`config.mk`:
```
export PLATFORM = asap7
export DESIGN_NAME = multicycle_controller
export DESIGN_NICKNAME = d
export VERILOG_FILES = /design/src/rtl/multicycle_controller.sv
export SDC_FILE = /design/constraint.sdc
export NUM_CORES = 1
export LEC_CHECK = 0
export BUFFER_PORTS_ARGS = -buffer_cell BUFx4_ASAP7_75t_R
export CAP_MARGIN = 30
export CORE_AREA = 1.2 1.2 8.4 8.6
export CORNER = BC
export DETAILED_ROUTE_END_ITERATION = 8
export DIE_AREA = 0 0 9.6 9.8
export HOLD_SLACK_MARGIN = 12.0
export PLACE_DENSITY = 0.87
export SLEW_MARGIN = 20
export SYNTH_ARGS = -nofsm -noshare
export SYNTH_HDL_FRONTEND = slang
export SYNTH_SLANG_ARGS = --single-unit
```
`constraint.sdc`:
```
# times in ps, capacitances in fF
create_clock -name clk -period 240 [get_ports clk]
set_input_delay 48 -clock clk [delete_from_list [all_inputs] [get_ports clk]]
set_output_delay 48 -clock clk [all_outputs]
set_load 10 [all_outputs]
```
`src/rtl/multicycle_controller.sv`:
```
// Multi-cycle RV32I control FSM (IDLE/FETCH/DECODE/EXEC/MEM/WB/TRAP) with a memory-ready handshake and timeout trap.
// Optional performance counters are enabled by defining MULTICYCLE_CTRL_PERF_EN.
module multicycle_controller #(
    parameter int ALUOP_W     = 3,
    parameter int MEM_TIMEOUT = 16,
    parameter int CNT_W       = 32
) (
    input  logic               clk,
    input  logic               reset,
    input  logic [6:0]         instr_opcode,
    input  logic               mem_ready,
    output logic               mem_req,
    output logic               mem_we,
    output logic               ir_write,
    output logic               pc_write,
    output logic               alu_src,
    output logic               mem_to_reg,
    output logic               reg_write,
    output logic [ALUOP_W-1:0] alu_op,
    output logic               branch,
    output logic               auipc,
    output logic               trap,
    output logic [1:0]         trap_cause,
    output logic [CNT_W-1:0]   cycle_cnt,
    output logic [CNT_W-1:0]   instret_cnt
);

    localparam logic [2:0] S_IDLE   = 3'd0;
    localparam logic [2:0] S_FETCH  = 3'd1;
    localparam logic [2:0] S_DECODE = 3'd2;
    localparam logic [2:0] S_EXEC   = 3'd3;
    localparam logic [2:0] S_MEM    = 3'd4;
    localparam logic [2:0] S_WB     = 3'd5;
    localparam logic [2:0] S_TRAP   = 3'd6;

    localparam logic [6:0] OP_R     = 7'b0110011;
    localparam logic [6:0] OP_LW    = 7'b0000011;
    localparam logic [6:0] OP_SW    = 7'b0100011;
    localparam logic [6:0] OP_I     = 7'b0010011;
    localparam logic [6:0] OP_BR    = 7'b1100011;
    localparam logic [6:0] OP_JAL   = 7'b1101111;
    localparam logic [6:0] OP_JALR  = 7'b1100111;
    localparam logic [6:0] OP_AUIPC = 7'b0010111;
    localparam logic [6:0] OP_LUI   = 7'b0110111;

    localparam logic [1:0] CAUSE_ILLEGAL = 2'b01;
    localparam logic [1:0] CAUSE_TIMEOUT = 2'b10;

    localparam int              WAIT_W    = $clog2(MEM_TIMEOUT + 1);
    localparam logic [WAIT_W-1:0] WAIT_LAST = WAIT_W'(MEM_TIMEOUT - 1);

    logic [2:0]        state_q, state_d;
    logic [6:0]        opcode_q, opcode_d;
    logic [WAIT_W-1:0] wait_q, wait_d;
    logic [1:0]        cause_q, cause_d;
    logic [2:0]        alu_op3_s;

    function automatic logic is_legal(input logic [6:0] op);
        case (op)
            OP_R, OP_LW, OP_SW, OP_I, OP_BR,
            OP_JAL, OP_JALR, OP_AUIPC, OP_LUI: return 1'b1;
            default:                           return 1'b0;
        endcase
    endfunction

    function automatic logic [2:0] alu_class(input logic [6:0] op);
        case (op)
            OP_R:     return 3'b000;
            OP_I:     return 3'b010;
            OP_LW:    return 3'b011;
            OP_SW:    return 3'b001;
            OP_BR:    return 3'b100;
            OP_JAL:   return 3'b000;
            OP_JALR:  return 3'b010;
            OP_AUIPC: return 3'b101;
            OP_LUI:   return 3'b110;
            default:  return 3'b000;
        endcase
    endfunction

    function automatic logic uses_imm(input logic [6:0] op);
        case (op)
            OP_LW, OP_SW, OP_I, OP_JALR, OP_AUIPC, OP_LUI: return 1'b1;
            default:                                       return 1'b0;
        endcase
    endfunction

    function automatic logic is_flow(input logic [6:0] op);
        case (op)
            OP_BR, OP_JAL, OP_JALR: return 1'b1;
            default:                return 1'b0;
        endcase
    endfunction

    // Next-state, opcode capture, wait counter and trap cause
    always_comb begin
        state_d  = state_q;
        opcode_d = opcode_q;
        wait_d   = wait_q;
        cause_d  = cause_q;
        case (state_q)
            S_IDLE: begin
                state_d = S_FETCH;
                wait_d  = '0;
            end
            S_FETCH: begin
                if (mem_ready) begin
                    state_d = S_DECODE;
                end else if (wait_q == WAIT_LAST) begin
                    state_d = S_TRAP;
                    cause_d = CAUSE_TIMEOUT;
                end else begin
                    wait_d = wait_q + 1'b1;
                end
            end
            S_DECODE: begin
                opcode_d = instr_opcode;
                if (is_legal(instr_opcode)) begin
                    state_d = S_EXEC;
                end else begin
                    state_d = S_TRAP;
                    cause_d = CAUSE_ILLEGAL;
                end
            end
            S_EXEC: begin
                case (opcode_q)
                    OP_LW, OP_SW: begin
                        state_d = S_MEM;
                        wait_d  = '0;
                    end
                    OP_BR: begin
                        state_d = S_FETCH;
                        wait_d  = '0;
                    end
                    default: state_d = S_WB;
                endcase
            end
            S_MEM: begin
                // A ready in the final allowed cycle still completes the access
                if (mem_ready) begin
                    if (opcode_q == OP_SW) begin
                        state_d = S_FETCH;
                        wait_d  = '0;
                    end else begin
                        state_d = S_WB;
                    end
                end else if (wait_q == WAIT_LAST) begin
                    state_d = S_TRAP;
                    cause_d = CAUSE_TIMEOUT;
                end else begin
                    wait_d = wait_q + 1'b1;
                end
            end
            S_WB: begin
                state_d = S_FETCH;
                wait_d  = '0;
            end
            S_TRAP:  state_d = S_TRAP;
            default: state_d = S_IDLE;
        endcase
    end

    // FSM state and bookkeeping registers
    always_ff @(posedge clk or posedge reset) begin
        if (reset) begin
            state_q  <= S_IDLE;
            opcode_q <= 7'd0;
            wait_q   <= '0;
            cause_q  <= 2'b00;
        end else begin
            state_q  <= state_d;
            opcode_q <= opcode_d;
            wait_q   <= wait_d;
            cause_q  <= cause_d;
        end
    end

    // Control outputs from state and latched opcode; FETCH strobes follow mem_ready
    always_comb begin
        mem_req    = 1'b0;
        mem_we     = 1'b0;
        ir_write   = 1'b0;
        pc_write   = 1'b0;
        alu_src    = 1'b0;
        mem_to_reg = 1'b0;
        reg_write  = 1'b0;
        alu_op3_s  = 3'b000;
        branch     = 1'b0;
        auipc      = 1'b0;
        trap       = 1'b0;
        trap_cause = 2'b00;
        case (state_q)
            S_FETCH: begin
                mem_req = 1'b1;
                if (mem_ready) begin
                    ir_write = 1'b1;
                    pc_write = 1'b1;
                end else begin
                    ir_write = 1'b0;
                    pc_write = 1'b0;
                end
            end
            S_EXEC: begin
                alu_op3_s = alu_class(opcode_q);
                alu_src   = uses_imm(opcode_q);
                auipc     = (opcode_q == OP_AUIPC);
                if (is_flow(opcode_q)) begin
                    branch   = 1'b1;
                    pc_write = 1'b1;
                end else begin
                    branch   = 1'b0;
                    pc_write = 1'b0;
                end
            end
            S_MEM: begin
                mem_req   = 1'b1;
                alu_src   = 1'b1;
                alu_op3_s = alu_class(opcode_q);
                mem_we    = (opcode_q == OP_SW);
            end
            S_WB: begin
                reg_write  = 1'b1;
                mem_to_reg = (opcode_q == OP_LW);
                alu_op3_s  = alu_class(opcode_q);
                alu_src    = uses_imm(opcode_q);
                auipc      = (opcode_q == OP_AUIPC);
            end
            S_TRAP: begin
                trap       = 1'b1;
                trap_cause = cause_q;
            end
            default: begin
                mem_req = 1'b0;
            end
        endcase
    end

    // Widen the 3-bit ALU class; upper bits stay zero
    always_comb begin
        alu_op         = '0;
        alu_op[2:0]    = alu_op3_s;
    end

`ifdef MULTICYCLE_CTRL_PERF_EN
    logic             retire_s;
    logic [CNT_W-1:0] cycle_cnt_q, instret_cnt_q;

    assign retire_s = (state_d == S_FETCH) &&
                      ((state_q == S_EXEC) || (state_q == S_MEM) || (state_q == S_WB));

    // Free-running cycle and retired-instruction counters, wrapping naturally
    always_ff @(posedge clk or posedge reset) begin
        if (reset) begin
            cycle_cnt_q   <= '0;
            instret_cnt_q <= '0;
        end else begin
            cycle_cnt_q <= cycle_cnt_q + 1'b1;
            if (retire_s) begin
                instret_cnt_q <= instret_cnt_q + 1'b1;
            end else begin
                instret_cnt_q <= instret_cnt_q;
            end
        end
    end

    assign cycle_cnt   = cycle_cnt_q;
    assign instret_cnt = instret_cnt_q;
`else
    assign cycle_cnt   = '0;
    assign instret_cnt = '0;
`endif

endmodule
```
==> run summary, run 1 <==
## Setup path
• Worst Path Max Fanout: 4
• worst endpoint required time: 192 ps
• critical path startpoint: opcode_q[0]$_DFFE_PP0P_
• worst-path cell with the longest stage delay: DFFASRHQNx1_ASAP7_75t_R
• dominant delay contributor by cell family on the critical path: simple AND/OR/NAND/NOR gates
• reg2reg setup slack: 36 ps
• cell breakdown of the critical path: NOR2x1 -> BUFx3 -> AND4x1 -> AO21x1 -> AND2x2 -> BUFx6f
• path length in cells of the critical path: 6
• Worst Setup Path Type: reg2out
• Reg2Reg Capture Point: state_q[0]$_DFF_PP0_
• capture point of the worst path: alu_op[0]
• crit start category: register
• arrival time of data at the critical path endpoint: 196 ps
• CP Capture Type: primary output
• startpoint of the worst register-to-register path: state_q[1]$_DFF_PP0_
• R2R cell count: 6
• CP Buf/Inv Count: 2
• max incr delay on CP: 49 ps

## STA
• worst-case clock skew: 2.68 ps
• Peak Freq: 4100 MHz
• worst slew margin relative to its limit: 0.673
• unrepaired setup endpoints after global routing: true
• transition time of the tightest slew-check pin: 105 ps
• fin crit period: 244 ps
• final cycle utilization of the critical path: 1.02
• worst-case setup margin in the final layout: -3.98 ps
• number of hold violations in the final report: 0
• total setup violations reported at the end of the flow: 3
• final-report max-slew violation count: 0

## Clocking
• H-tree levels: 1
• clock-pin slew reported for the worst setup and hold paths after clock tree synthesis: 24 ps
• Clock Latency Late Sink: 34 ps
• clock tree from TritonCTS: built
• clock tree root buffer cell: BUFx2_ASAP7_75t_R
• clk buf depth: 2
• clock sink count: 17
• Hold Buf Count CTS: 0
• number of buffers created by CTS: 3

## Place
• quantity of I/O buffers inserted on ports: 24
• Post-Place Cell Area: 26.3 µm²
• placed instance count: 302
• post-detailed-placement half-perimeter wirelength: 406 µm
• GPL Wtd Cong: 0.561

## Final layout
• final layout net count: 284
• share of final-layout standard cells stronger than drive strength 1: 0.341
• final cell area excluding filler cells: 28.8 µm²
• number of antenna repair diodes: 0
• commonest non-fill, non-tap cells in the layout: TIELOx1_ASAP7_75t_R (64), BUFx3_ASAP7_75t_R (25), DFFASRHQNx1_ASAP7_75t_R (17), TIEHIx1_ASAP7_75t_R (17), OA21x2_ASAP7_75t_R (16)
• most common cell after layout, fill and taps aside: TIELOx1_ASAP7_75t_R
• synthesis-to-layout area growth: 21.8%
• Fillers: 280
• Post-Layout Cell Count: 325

## Synthesis
• synthesized area per cell: 0.110 µm²
• leading register cell type out of synthesis: DFFASRHQNx1_ASAP7_75t_R
• cell area after technology mapping: 23.6 µm²
• instance count of the mapped netlist: 215
• Seq/Total Area, Yosys: 0.273
• FFs w/ async S/R, synth: 1.00
• count of different cell masters after synthesis: 29
• count of state elements after synthesis: 17
• number of synthesis warnings: 1

## Route
• Routed wire per std cell: 1.60 µm
• average vias per placed instance: 5.67
• Detail Route Antenna Nets: 0
• drt first pass iters: 2
• WL M2: 141 µm
• DRT Wirelength: 520 µm
• WL M3: 272 µm
• vias: 1844
• post-detailed-route DRC marker count: 0
• M4 routed WL: 67 µm
• drt first-iter violations: 18

## GRT
• vias in the first global route: 1726
• first-pass GRT wire length: 782 µm
• largest net degree at the start of global routing: 18
• residual overflow from global routing: 0
• overall fraction of global-route tracks in use: 0.0640

## Run status
• failing checks: setup timing
• run status: finished, violations left

## Floorplanning
• height of the die: 9.80 µm
• floorplan die width: 9.60 µm
• IO Pins: 89
• Rows: 26
• Floorplan Core Area: 50.0 µm²
• Die Outline Area: 94.1 µm²
• effective utilization at floorplan: 0.472

## Power and ir drop
• Power Density: 33500 nW/µm²
• worst vdd rail ir drop: 5850 µV
• Leak Pwr: 15.3 nW

## Job
• max_cap viols: 0

## Hold path
• class of the worst hold path: in2reg

-- report_power, final --
group / internal (W) / leakage (nW) / switching, W / total, W
combinational: 0.000308 / 13.1 / 0.000397 / 0.000705
clock: 0.0000197 / 0.196 / 0.0000377 / 0.0000573
sequential: 0.000157 / 1.96 / 0.0000461 / 0.000203
total: 0.000485 / 15.3 / 0.000481 / 0.000966
-- worst min-delay path by stage --
| stage | from | endpoint | slack [ps] | cells after the start |
|---|---|---|---|---|
| 5_1_grt | instr_opcode[0] | opcode_q[0]$_DFFE_PP0P_ | 30 | 2 |
| 2_1_floorplan | cause_q[0]$_DFFE_PP0P_ | cause_q[0]$_DFFE_PP0P_ | 37 | 1 |
| 3_5_place_dp | cause_q[0]$_DFFE_PP0P_ | cause_q[0]$_DFFE_PP0P_ | 38 | 1 |
| 6_report | instr_opcode[3] | opcode_q[3]$_DFFE_PP0P_ | 31 | 2 |
| 3_3_place_gp | cause_q[0]$_DFFE_PP0P_ | cause_q[0]$_DFFE_PP0P_ | 38 | 1 |
| 4_1_cts | instr_opcode[3] | opcode_q[3]$_DFFE_PP0P_ | 31 | 2 |
-- layer usage --
layer / vias up / track usage / part of all wire
M7: - / 0 / 0
M6: 0 / 0 / 0
M5: 0 / 0.0256 / 0.073
M4: 63 / 0.0387 / 0.13
M3: 161 / 0.143 / 0.52
M2: 933 / 0.102 / 0.27
M1: 687 / - / -
-- cell type report --
type / count / area (µm²) / area share
clock buffers: 3 / 0.219 / 0.00759
clock inverters: 1 / 0.0875 / 0.00304
inverters: 16 / 0.773 / 0.0268
repair buffers: 50 / 5.12 / 0.178
flip-flops and latches: 17 / 6.44 / 0.224
tie cells: 81 / 3.54 / 0.123
well taps: 52 / 1.52 / 0.0527
multi-input cells: 105 / 11.1 / 0.385
-- stage by stage --
step	TNS [ps]	hold WS [ps]	setup WS [ps]	util	total power, W
5_1_grt	-37.2	29.8	-10.1	0.575	0.000995
4_1_cts	-3.24	31.2	-2.10	0.568	0.000941
3_3_place_gp	0	38.0	26.3	0.525	0.000794
6_report	-8.10	31.4	-3.98	0.575	0.000966
2_1_floorplan	0	36.9	2.62	-	0.000762
3_5_place_dp	0	37.9	25.5	0.525	0.000797
-- timing repair --
action | in CTS | in global routing
gates cloned | 0 | 0
setup endpoints to repair | 12 | 9
endpoints found under the hold margin | 0 | 0
setup buffers | 16 | 3
gates resized for setup | 17 | 4
pin swaps | 2 | 6
-- logic make-up (layout without fill, tap and decap cells) --
logic type | after synthesis | in the layout | synth area share
other | 2 | 81 | 0.00370
DFF | 17 | 17 | 0.273
AOI/OAI and AO/OA | 44 | 44 | 0.205
buffers and inverters | 91 | 70 | 0.270
and+or+nand+nor | 61 | 61 | 0.248
-- sequential cells by signal, summed over array words and instances (netlist names) --
register and flops:
opcode_q 7, wait_q 5, state_q 3, cause_q 2
-- Yosys cell counts, types with 4 or more instances --
master                   number  area, µm²
AND2x2_ASAP7_75t_R            6      0.525
OA21x2_ASAP7_75t_R           16       1.63
OR3x1_ASAP7_75t_R             7      0.612
INVx1_ASAP7_75t_R            15      0.656
NOR2x1_ASAP7_75t_R            9      0.787
AO21x1_ASAP7_75t_R           10      0.875
OR2x2_ASAP7_75t_R             4      0.350
NAND2x1_ASAP7_75t_R          13       1.14
OR4x1_ASAP7_75t_R             5      0.510
AND4x1_ASAP7_75t_R            4      0.408
BUFx2_ASAP7_75t_R            72       5.25
OAI21x1_ASAP7_75t_R           5      0.583
DFFASRHQNx1_ASAP7_75t_R      17       6.44
AND3x1_ASAP7_75t_R            7      0.612
OA211x2_ASAP7_75t_R           5      0.583
(Power assumes the default switching activity.)
==> run 2: changes to the inputs <==
CORE_AREA = 1.2 1.2 7.6 9.4   (was 1.2 1.2 8.4 8.6)
DIE_AREA = 0 0 8.8 10.6   (was 0 0 9.6 9.8)
PLACE_DENSITY = 0.88   (was 0.87)
==> run 2 against run 1 <==
  * The run still ends with setup timing unresolved
  * Sequential power is essentially flat
  * Global-route usage is 0.090 points higher
  * Cell area grew 0.10%
  * Setup slack gained 2.6 ps
  * Clock-buffer cell count increased by 1
  * Via count down 1.2%
  * Clock skew down 0.23 ps
  * Worst hold slack better by 1.2 ps
  * Non-clock buffer count fell by 2
  * Largest power group unchanged
  * Highest routed layer unchanged
==> run summary, run 2 (synthesis results as in run 1) <==
## Run status
• run status: finished, violations left
• failing checks: setup timing

## Floorplanning
• floorplan die width: 8.80 µm
• height of the die: 10.6 µm
• Die Outline Area: 93.3 µm²
• Rows: 29
• IO Pins: 89
• Floorplan Core Area: 49.5 µm²
• effective utilization at floorplan: 0.478

## STA
• final-report max-slew violation count: 0
• final cycle utilization of the critical path: 1.01
• worst-case clock skew: 2.45 ps
• Worst Hold Slack: 32.6 ps
• fin crit period: 241 ps
• unrepaired setup endpoints after global routing: true
• total setup violations reported at the end of the flow: 1
• worst-case setup margin in the final layout: -1.38 ps
• transition time of the tightest slew-check pin: 106 ps
• number of hold violations in the final report: 0
• summed negative setup slack over all endpoints: -1.38 ps
• worst slew margin relative to its limit: 0.669
• Peak Freq: 4140 MHz

## Power and ir drop
• worst vdd rail ir drop: 5720 µV
• Power Density: 33200 nW/µm²
• Leak Pwr: 15.1 nW

## Hold path
• class of the worst hold path: in2reg

## Setup path
• dominant delay contributor by cell family on the critical path: compound AO/OA/AOI/OAI gates
• most numerous cell on the critical path: OA21x2_ASAP7_75t_R
• Worst Setup Path Type: reg2out
• crit start category: register
• Worst Path Max Fanout: 5
• max incr delay on CP: 50 ps
• cell breakdown of the critical path: BUFx3 -> OA21x2 -> OA21x2 -> OA211x2 -> OA21x2 -> BUFx6f
• CP Buf/Inv Count: 2
• worst-path cell with the longest stage delay: DFFASRHQNx1_ASAP7_75t_R
• CP Capture Type: primary output
• arrival time of data at the critical path endpoint: 193 ps
• worst endpoint required time: 192 ps

## Clocking
• clk buf depth: 2
• clock tree from TritonCTS: built
• H-tree levels: 1
• clock tree root buffer cell: BUFx2_ASAP7_75t_R
• clock-pin slew reported for the worst setup and hold paths after clock tree synthesis: 23 ps
• clock sink count: 17
• number of buffers created by CTS: 3
• Clock Latency Late Sink: 33 ps
• Hold Buf Count CTS: 0

## Job
• max_cap viols: 0

## GRT
• largest net degree at the start of global routing: 18
• overall fraction of global-route tracks in use: 0.0649
• vias in the first global route: 1721
• residual overflow from global routing: 0
• first-pass GRT wire length: 785 µm

## Route
• average vias per placed instance: 5.53
• drt first-iter violations: 28
• post-detailed-route DRC marker count: 0
• vias: 1821
• drt first pass iters: 2
• Detail Route Antenna Nets: 0
• DRT Wirelength: 503 µm
• Routed wire per std cell: 1.53 µm

## Final layout
• commonest non-fill, non-tap cells in the layout: TIELOx1_ASAP7_75t_R (64), BUFx3_ASAP7_75t_R (22), DFFASRHQNx1_ASAP7_75t_R (17), TIEHIx1_ASAP7_75t_R (17)
• registers with the highest flip-flop counts: opcode_q (7), wait_q (5), state_q (3)
• max reg flops: 7
• number of antenna repair diodes: 0
• share of final-layout standard cells stronger than drive strength 1: 0.336
• multi-input combinational cell area: 11.2 µm²
• synthesis-to-layout area growth: 22.0%
• FF/Latch Area: 6.44 µm²
• final cell utilization of the core: 0.583
• Fillers: 273
• most common cell after layout, fill and taps aside: TIELOx1_ASAP7_75t_R
• Reg with most FFs: opcode_q
• final layout net count: 282

## Place
• GPL Wtd Cong: 0.496
• post-detailed-placement half-perimeter wirelength: 400 µm
• worst slack at placement: 25.7 ps
• quantity of I/O buffers inserted on ports: 24

## run 2: changes by cell type in the layout (fill, tap and decap cells not counted), sizes merged
| cell | change |
|---|---|
| BUF | -1 |
| INV | -1 |
## run 2: final cells by class
cell class              count  area share
multi-input cells         105       0.387
flip-flops and latches     17       0.224
repair buffers             48       0.171
tie cells                  81       0.123
well taps                  58      0.0587
inverters                  16      0.0268
clock buffers               4      0.0101
## run 2: through the flow
stage                     std cells  total power, W  instance area, µm²
after detailed placement        308        0.000797                26.4
after CTS                       320        0.000905                27.8
final                           329        0.000956                28.8
after global routing            329        0.000986                28.8
after floorplan                 294        0.000762                27.4
after global placement          308        0.000794                26.4
## run 2: where the power goes
part | switching, W | internal, W | total (W)
sequential | 0.0000429 | 0.000157 | 0.000200
clock | 0.0000342 | 0.0000223 | 0.0000565
combinational | 0.000397 | 0.000302 | 0.000699
## run 2: routing by layer
| metal | track usage | vias up | wire (µm) |
|---|---|---|---|
| M1 | - | 683 | - |
| M2 | 0.115 | 932 | 150 |
| M3 | 0.144 | 156 | 249 |
| M4 | 0.0281 | 50 | 60 |
| M5 | 0.0271 | 0 | 43 |
| M6 | 0 | 0 | 0 |
| M7 | 0 | - | 0 |
## run 2: repair_timing
item | 4_1_cts | 5_1_grt
setup buffers | 8 | 9
gates resized for setup | 12 | 7
pin swaps | 4 | 8
endpoints found under the setup margin | 11 | 9
## run 2: worst register-to-register path: stages, from the launching register on
cell and delay, ps:
DFFASRHQNx1_ASAP7_75t_R 60, INVx1_ASAP7_75t_R 10, OR4x1_ASAP7_75t_R 33, OA211x2_ASAP7_75t_R 35
OR5x1_ASAP7_75t_R 36, OAI21x1_ASAP7_75t_R 7
## run 2: final timing paths
kind                                              start                 endpoint  slack [ps]  depth (start not counted)
worst max-delay path            opcode_q[4]$_DFFE_PP0P_                  alu_src          -1                          6
worst min-delay path                    instr_opcode[3]  opcode_q[3]$_DFFE_PP0P_          33                          2
worst max register to register  opcode_q[3]$_DFFE_PP0P_    wait_q[0]$_DFFE_PP0P_          45                          5
worst min register to register   cause_q[0]$_DFFE_PP0P_   cause_q[0]$_DFFE_PP0P_          39                          1
max in group asynchronous                         reset    wait_q[2]$_DFFE_PP0P_         180                          2
min in group asynchronous                         reset   cause_q[1]$_DFFE_PP0P_          41                          2
==> run 3: changes to the inputs <==
ABC_AREA = 1   (was unset)
CORE_AREA = 1 1 7.6 9.4   (was 1.2 1.2 7.6 9.4)
DIE_AREA = 0 0 8.6 10.4   (was 0 0 8.8 10.6)
==> run 3 against run 2 <==
  * The run still ends with setup timing unresolved
  * Sequential share of layout area shrank 0.62 points
  * Sequential power shrank 14%
  * Wire length down 3.2%
  * Utilization shrank 2.3 points
  * Combinational power is 13% lower
  * Critical path depth rose by 2
  * Global-route usage increased by 0.20 points
  * Critical endpoint unchanged
  * Largest power group unchanged
  * Highest routed layer unchanged
==> run summary, run 3 <==
## Synthesis
• area share of the leading cell type in the synthesized netlist: 0.256
• compound-gate portion of the synthesized area: 0.201
• FFs w/ async S/R, synth: 1.00
• largest cells by area after synthesis: DFFASRHQNx1_ASAP7_75t_R (26%), BUFx2_ASAP7_75t_R (19%), NAND2x1_ASAP7_75t_R (6.6%)
• Seq/Total Area, Yosys: 0.256
• instance count of the mapped netlist: 232
• cell with the most instances after synthesis: BUFx2_ASAP7_75t_R
• count of different cell masters after synthesis: 29
• number of synthesis warnings: 1
• leading register cell type out of synthesis: DFFASRHQNx1_ASAP7_75t_R
• adder-cell share of the synthesized area: 0
• area leader, netlist: DFFASRHQNx1_ASAP7_75t_R
• combinational family with the most area after synthesis: buffers and inverters
• count of state elements after synthesis: 17
• synthesized area per cell: 0.109 µm²
• XOR/XNOR share of the synthesized area: 0.0127
• top cells by count, synth: BUFx2_ASAP7_75t_R (64), INVx1_ASAP7_75t_R (26), NAND2x1_ASAP7_75t_R (19)
• cell area after technology mapping: 25.2 µm²
• synthesized-area fraction occupied by and/or/nand/nor cells: 0.251

## Final layout
• registers with the highest flip-flop counts: opcode_q (7), wait_q (5), state_q (3)
• final layout net count: 299
• synthesis-to-layout area growth: 17.6%
• commonest non-fill, non-tap cells in the layout: TIELOx1_ASAP7_75t_R (64), INVx1_ASAP7_75t_R (25), NAND2x1_ASAP7_75t_R (19)
• max reg flops: 7
• share of final-layout standard cells stronger than drive strength 1: 0.264
• number of antenna repair diodes: 0
• final cell utilization of the core: 0.560
• Reg with most FFs: opcode_q
• most common cell after layout, fill and taps aside: TIELOx1_ASAP7_75t_R

## Setup path
• cell breakdown of the critical path: INVx4 -> BUFx3 -> AND3x1 -> OAI21x1 -> NAND2x1 -> AOI21x1 -> AOI21x1 -> BUFx6f
• Worst Path Max Fanout: 4
• arrival time of data at the critical path endpoint: 194 ps
• worst endpoint required time: 192 ps
• max incr delay on CP: 53 ps
• worst-path cell with the longest stage delay: DFFASRHQNx1_ASAP7_75t_R
• crit start category: register
• reg2reg setup slack: 43 ps
• CP Capture Type: primary output
• most numerous cell on the critical path: AOI21x1_ASAP7_75t_R
• Worst Setup Path Type: reg2out

## Clocking
• number of buffers created by CTS: 3
• Clock Latency Late Sink: 32 ps
• clk buf depth: 2
• H-tree levels: 1
• clock-pin slew reported for the worst setup and hold paths after clock tree synthesis: 21 ps
• Hold Buf Count CTS: 0
• clock tree from TritonCTS: built
• clock sink count: 17
• clock tree root buffer cell: BUFx2_ASAP7_75t_R

## Route
• WL M2: 149 µm
• WL M3: 248 µm
• DRT Wirelength: 487 µm
• vias: 1805
• average vias per placed instance: 5.19
• drt first-iter violations: 11
• post-detailed-route DRC marker count: 0
• M4 routed WL: 63 µm
• Detail Route Antenna Nets: 0
• drt first pass iters: 2
• Routed wire per std cell: 1.40 µm

## GRT
• first-pass GRT wire length: 794 µm
• overall fraction of global-route tracks in use: 0.0669
• vias in the first global route: 1827
• residual overflow from global routing: 0
• largest net degree at the start of global routing: 18

## Floorplanning
• Die Outline Area: 89.4 µm²
• Floorplan Core Area: 52.9 µm²
• IO Pins: 89
• height of the die: 10.4 µm
• effective utilization at floorplan: 0.476
• floorplan die width: 8.60 µm
• Rows: 30

## Power and ir drop
• Power Density: 28300 nW/µm²
• worst vdd rail ir drop: 5030 µV
• Final Total Pwr: 0.000838 W
• Leak Pwr: 15.3 nW

## Hold path
• class of the worst hold path: in2reg

## STA
• transition time of the tightest slew-check pin: 110 ps
• Peak Freq: 4130 MHz
• final cycle utilization of the critical path: 1.01
• total setup violations reported at the end of the flow: 1
• fin crit period: 242 ps
• worst-case setup margin in the final layout: -2.38 ps
• worst slew margin relative to its limit: 0.656
• final-report max-slew violation count: 0
• worst-case clock skew: 2.40 ps
• number of hold violations in the final report: 0
• unrepaired setup endpoints after global routing: true
• summed negative setup slack over all endpoints: -2.38 ps

## Place
• post-detailed-placement half-perimeter wirelength: 404 µm
• quantity of I/O buffers inserted on ports: 24
• GPL Wtd Cong: 0.555

## Run status
• run status: finished, violations left
• failing checks: setup timing

## Job
• max_cap viols: 0

==> run 3: cell types whose count changed in the layout (fill, tap and decap cells not counted), moves of 6 or more <==
cell / previous run / this run
INVx1_ASAP7_75t_R: 12 / 25
AND3x1_ASAP7_75t_R: 6 / 15
AOI21x1_ASAP7_75t_R: 3 / 12
OA21x2_ASAP7_75t_R: 16 / 8
NAND2x1_ASAP7_75t_R: 13 / 19
OR3x1_ASAP7_75t_R: 7 / 1
==> run 3: area by class of cell <==
| cell class | instances | area, µm² |
|---|---|---|
| tie cells | 81 | 3.54 |
| clock buffers | 4 | 0.292 |
| inverters | 31 | 1.49 |
| multi-input cells | 113 | 11.9 |
| flip-flops and latches | 17 | 6.44 |
| repair buffers | 42 | 4.27 |
| well taps | 60 | 1.75 |
| fillers | 310 | 23.3 |
==> run 3: critical path, delay by kind of cell, from the launching register on <==
family | cells | cell delay [ps]
buffers and inverters | 3 | 44
AO/OA/AOI/OAI | 3 | 29
AND/OR/NAND/NOR | 2 | 33
flip-flops | 1 | 53
==> run 3: worst paths after layout <==
path                            cells past startpoint                    start                      end
worst min register to register                      1    wait_q[4]$_DFFE_PP0P_    wait_q[4]$_DFFE_PP0P_
min in group asynchronous                           2                    reset  opcode_q[5]$_DFFE_PP0P_
worst max register to register                      7     state_q[0]$_DFF_PP0_    wait_q[2]$_DFFE_PP0P_
max in group asynchronous                           2                    reset    wait_q[4]$_DFFE_PP0P_
worst min-delay path                                2          instr_opcode[1]  opcode_q[1]$_DFFE_PP0P_
worst max-delay path                                8  opcode_q[4]$_DFFE_PP0P_                  alu_src
==> run 3: per-stage QoR <==
step	std cells	hold slack [ps]	cell area (µm²)	setup WS [ps]
6_report	348	33.5	29.6	-2.38
5_1_grt	348	32.0	29.6	-10.1
4_1_cts	347	32.5	29.4	-0.789
3_5_place_dp	331	38.9	27.8	17.4
3_3_place_gp	331	38.4	27.8	20.6
2_1_floorplan	311	37.3	28.7	4.62
==> run 3: metal layers <==
layer,track usage,part of all wire
M3,0.146,0.51
M2,0.121,0.31
M6,0,0
M7,0,0
M4,0.0347,0.13
M5,0.0228,0.055
==> run 3: where the power goes <==
part	switching [W]	internal (W)	total [W]
clock	0.0000325	0.0000223	0.0000548
sequential	0.0000341	0.000139	0.000173
combinational	0.000394	0.000217	0.000611
==> run 3: timing repair <==
item | in CTS | in global routing
setup endpoints to repair | 8 | 8
pin swaps | 2 | 1
resized for setup | 7 | 6
cloned | 0 | 0
setup buffers | 12 | 1
==> run 3: logic make-up (layout without fill, tap and decap cells) <==
logic type      count (synthesis)  count (layout)
flops                          17              17
simple gates                   64              64
xor+xnor                        2               2
buf+inv                       100              77
compound gates                 47              47
other cells                     2              81
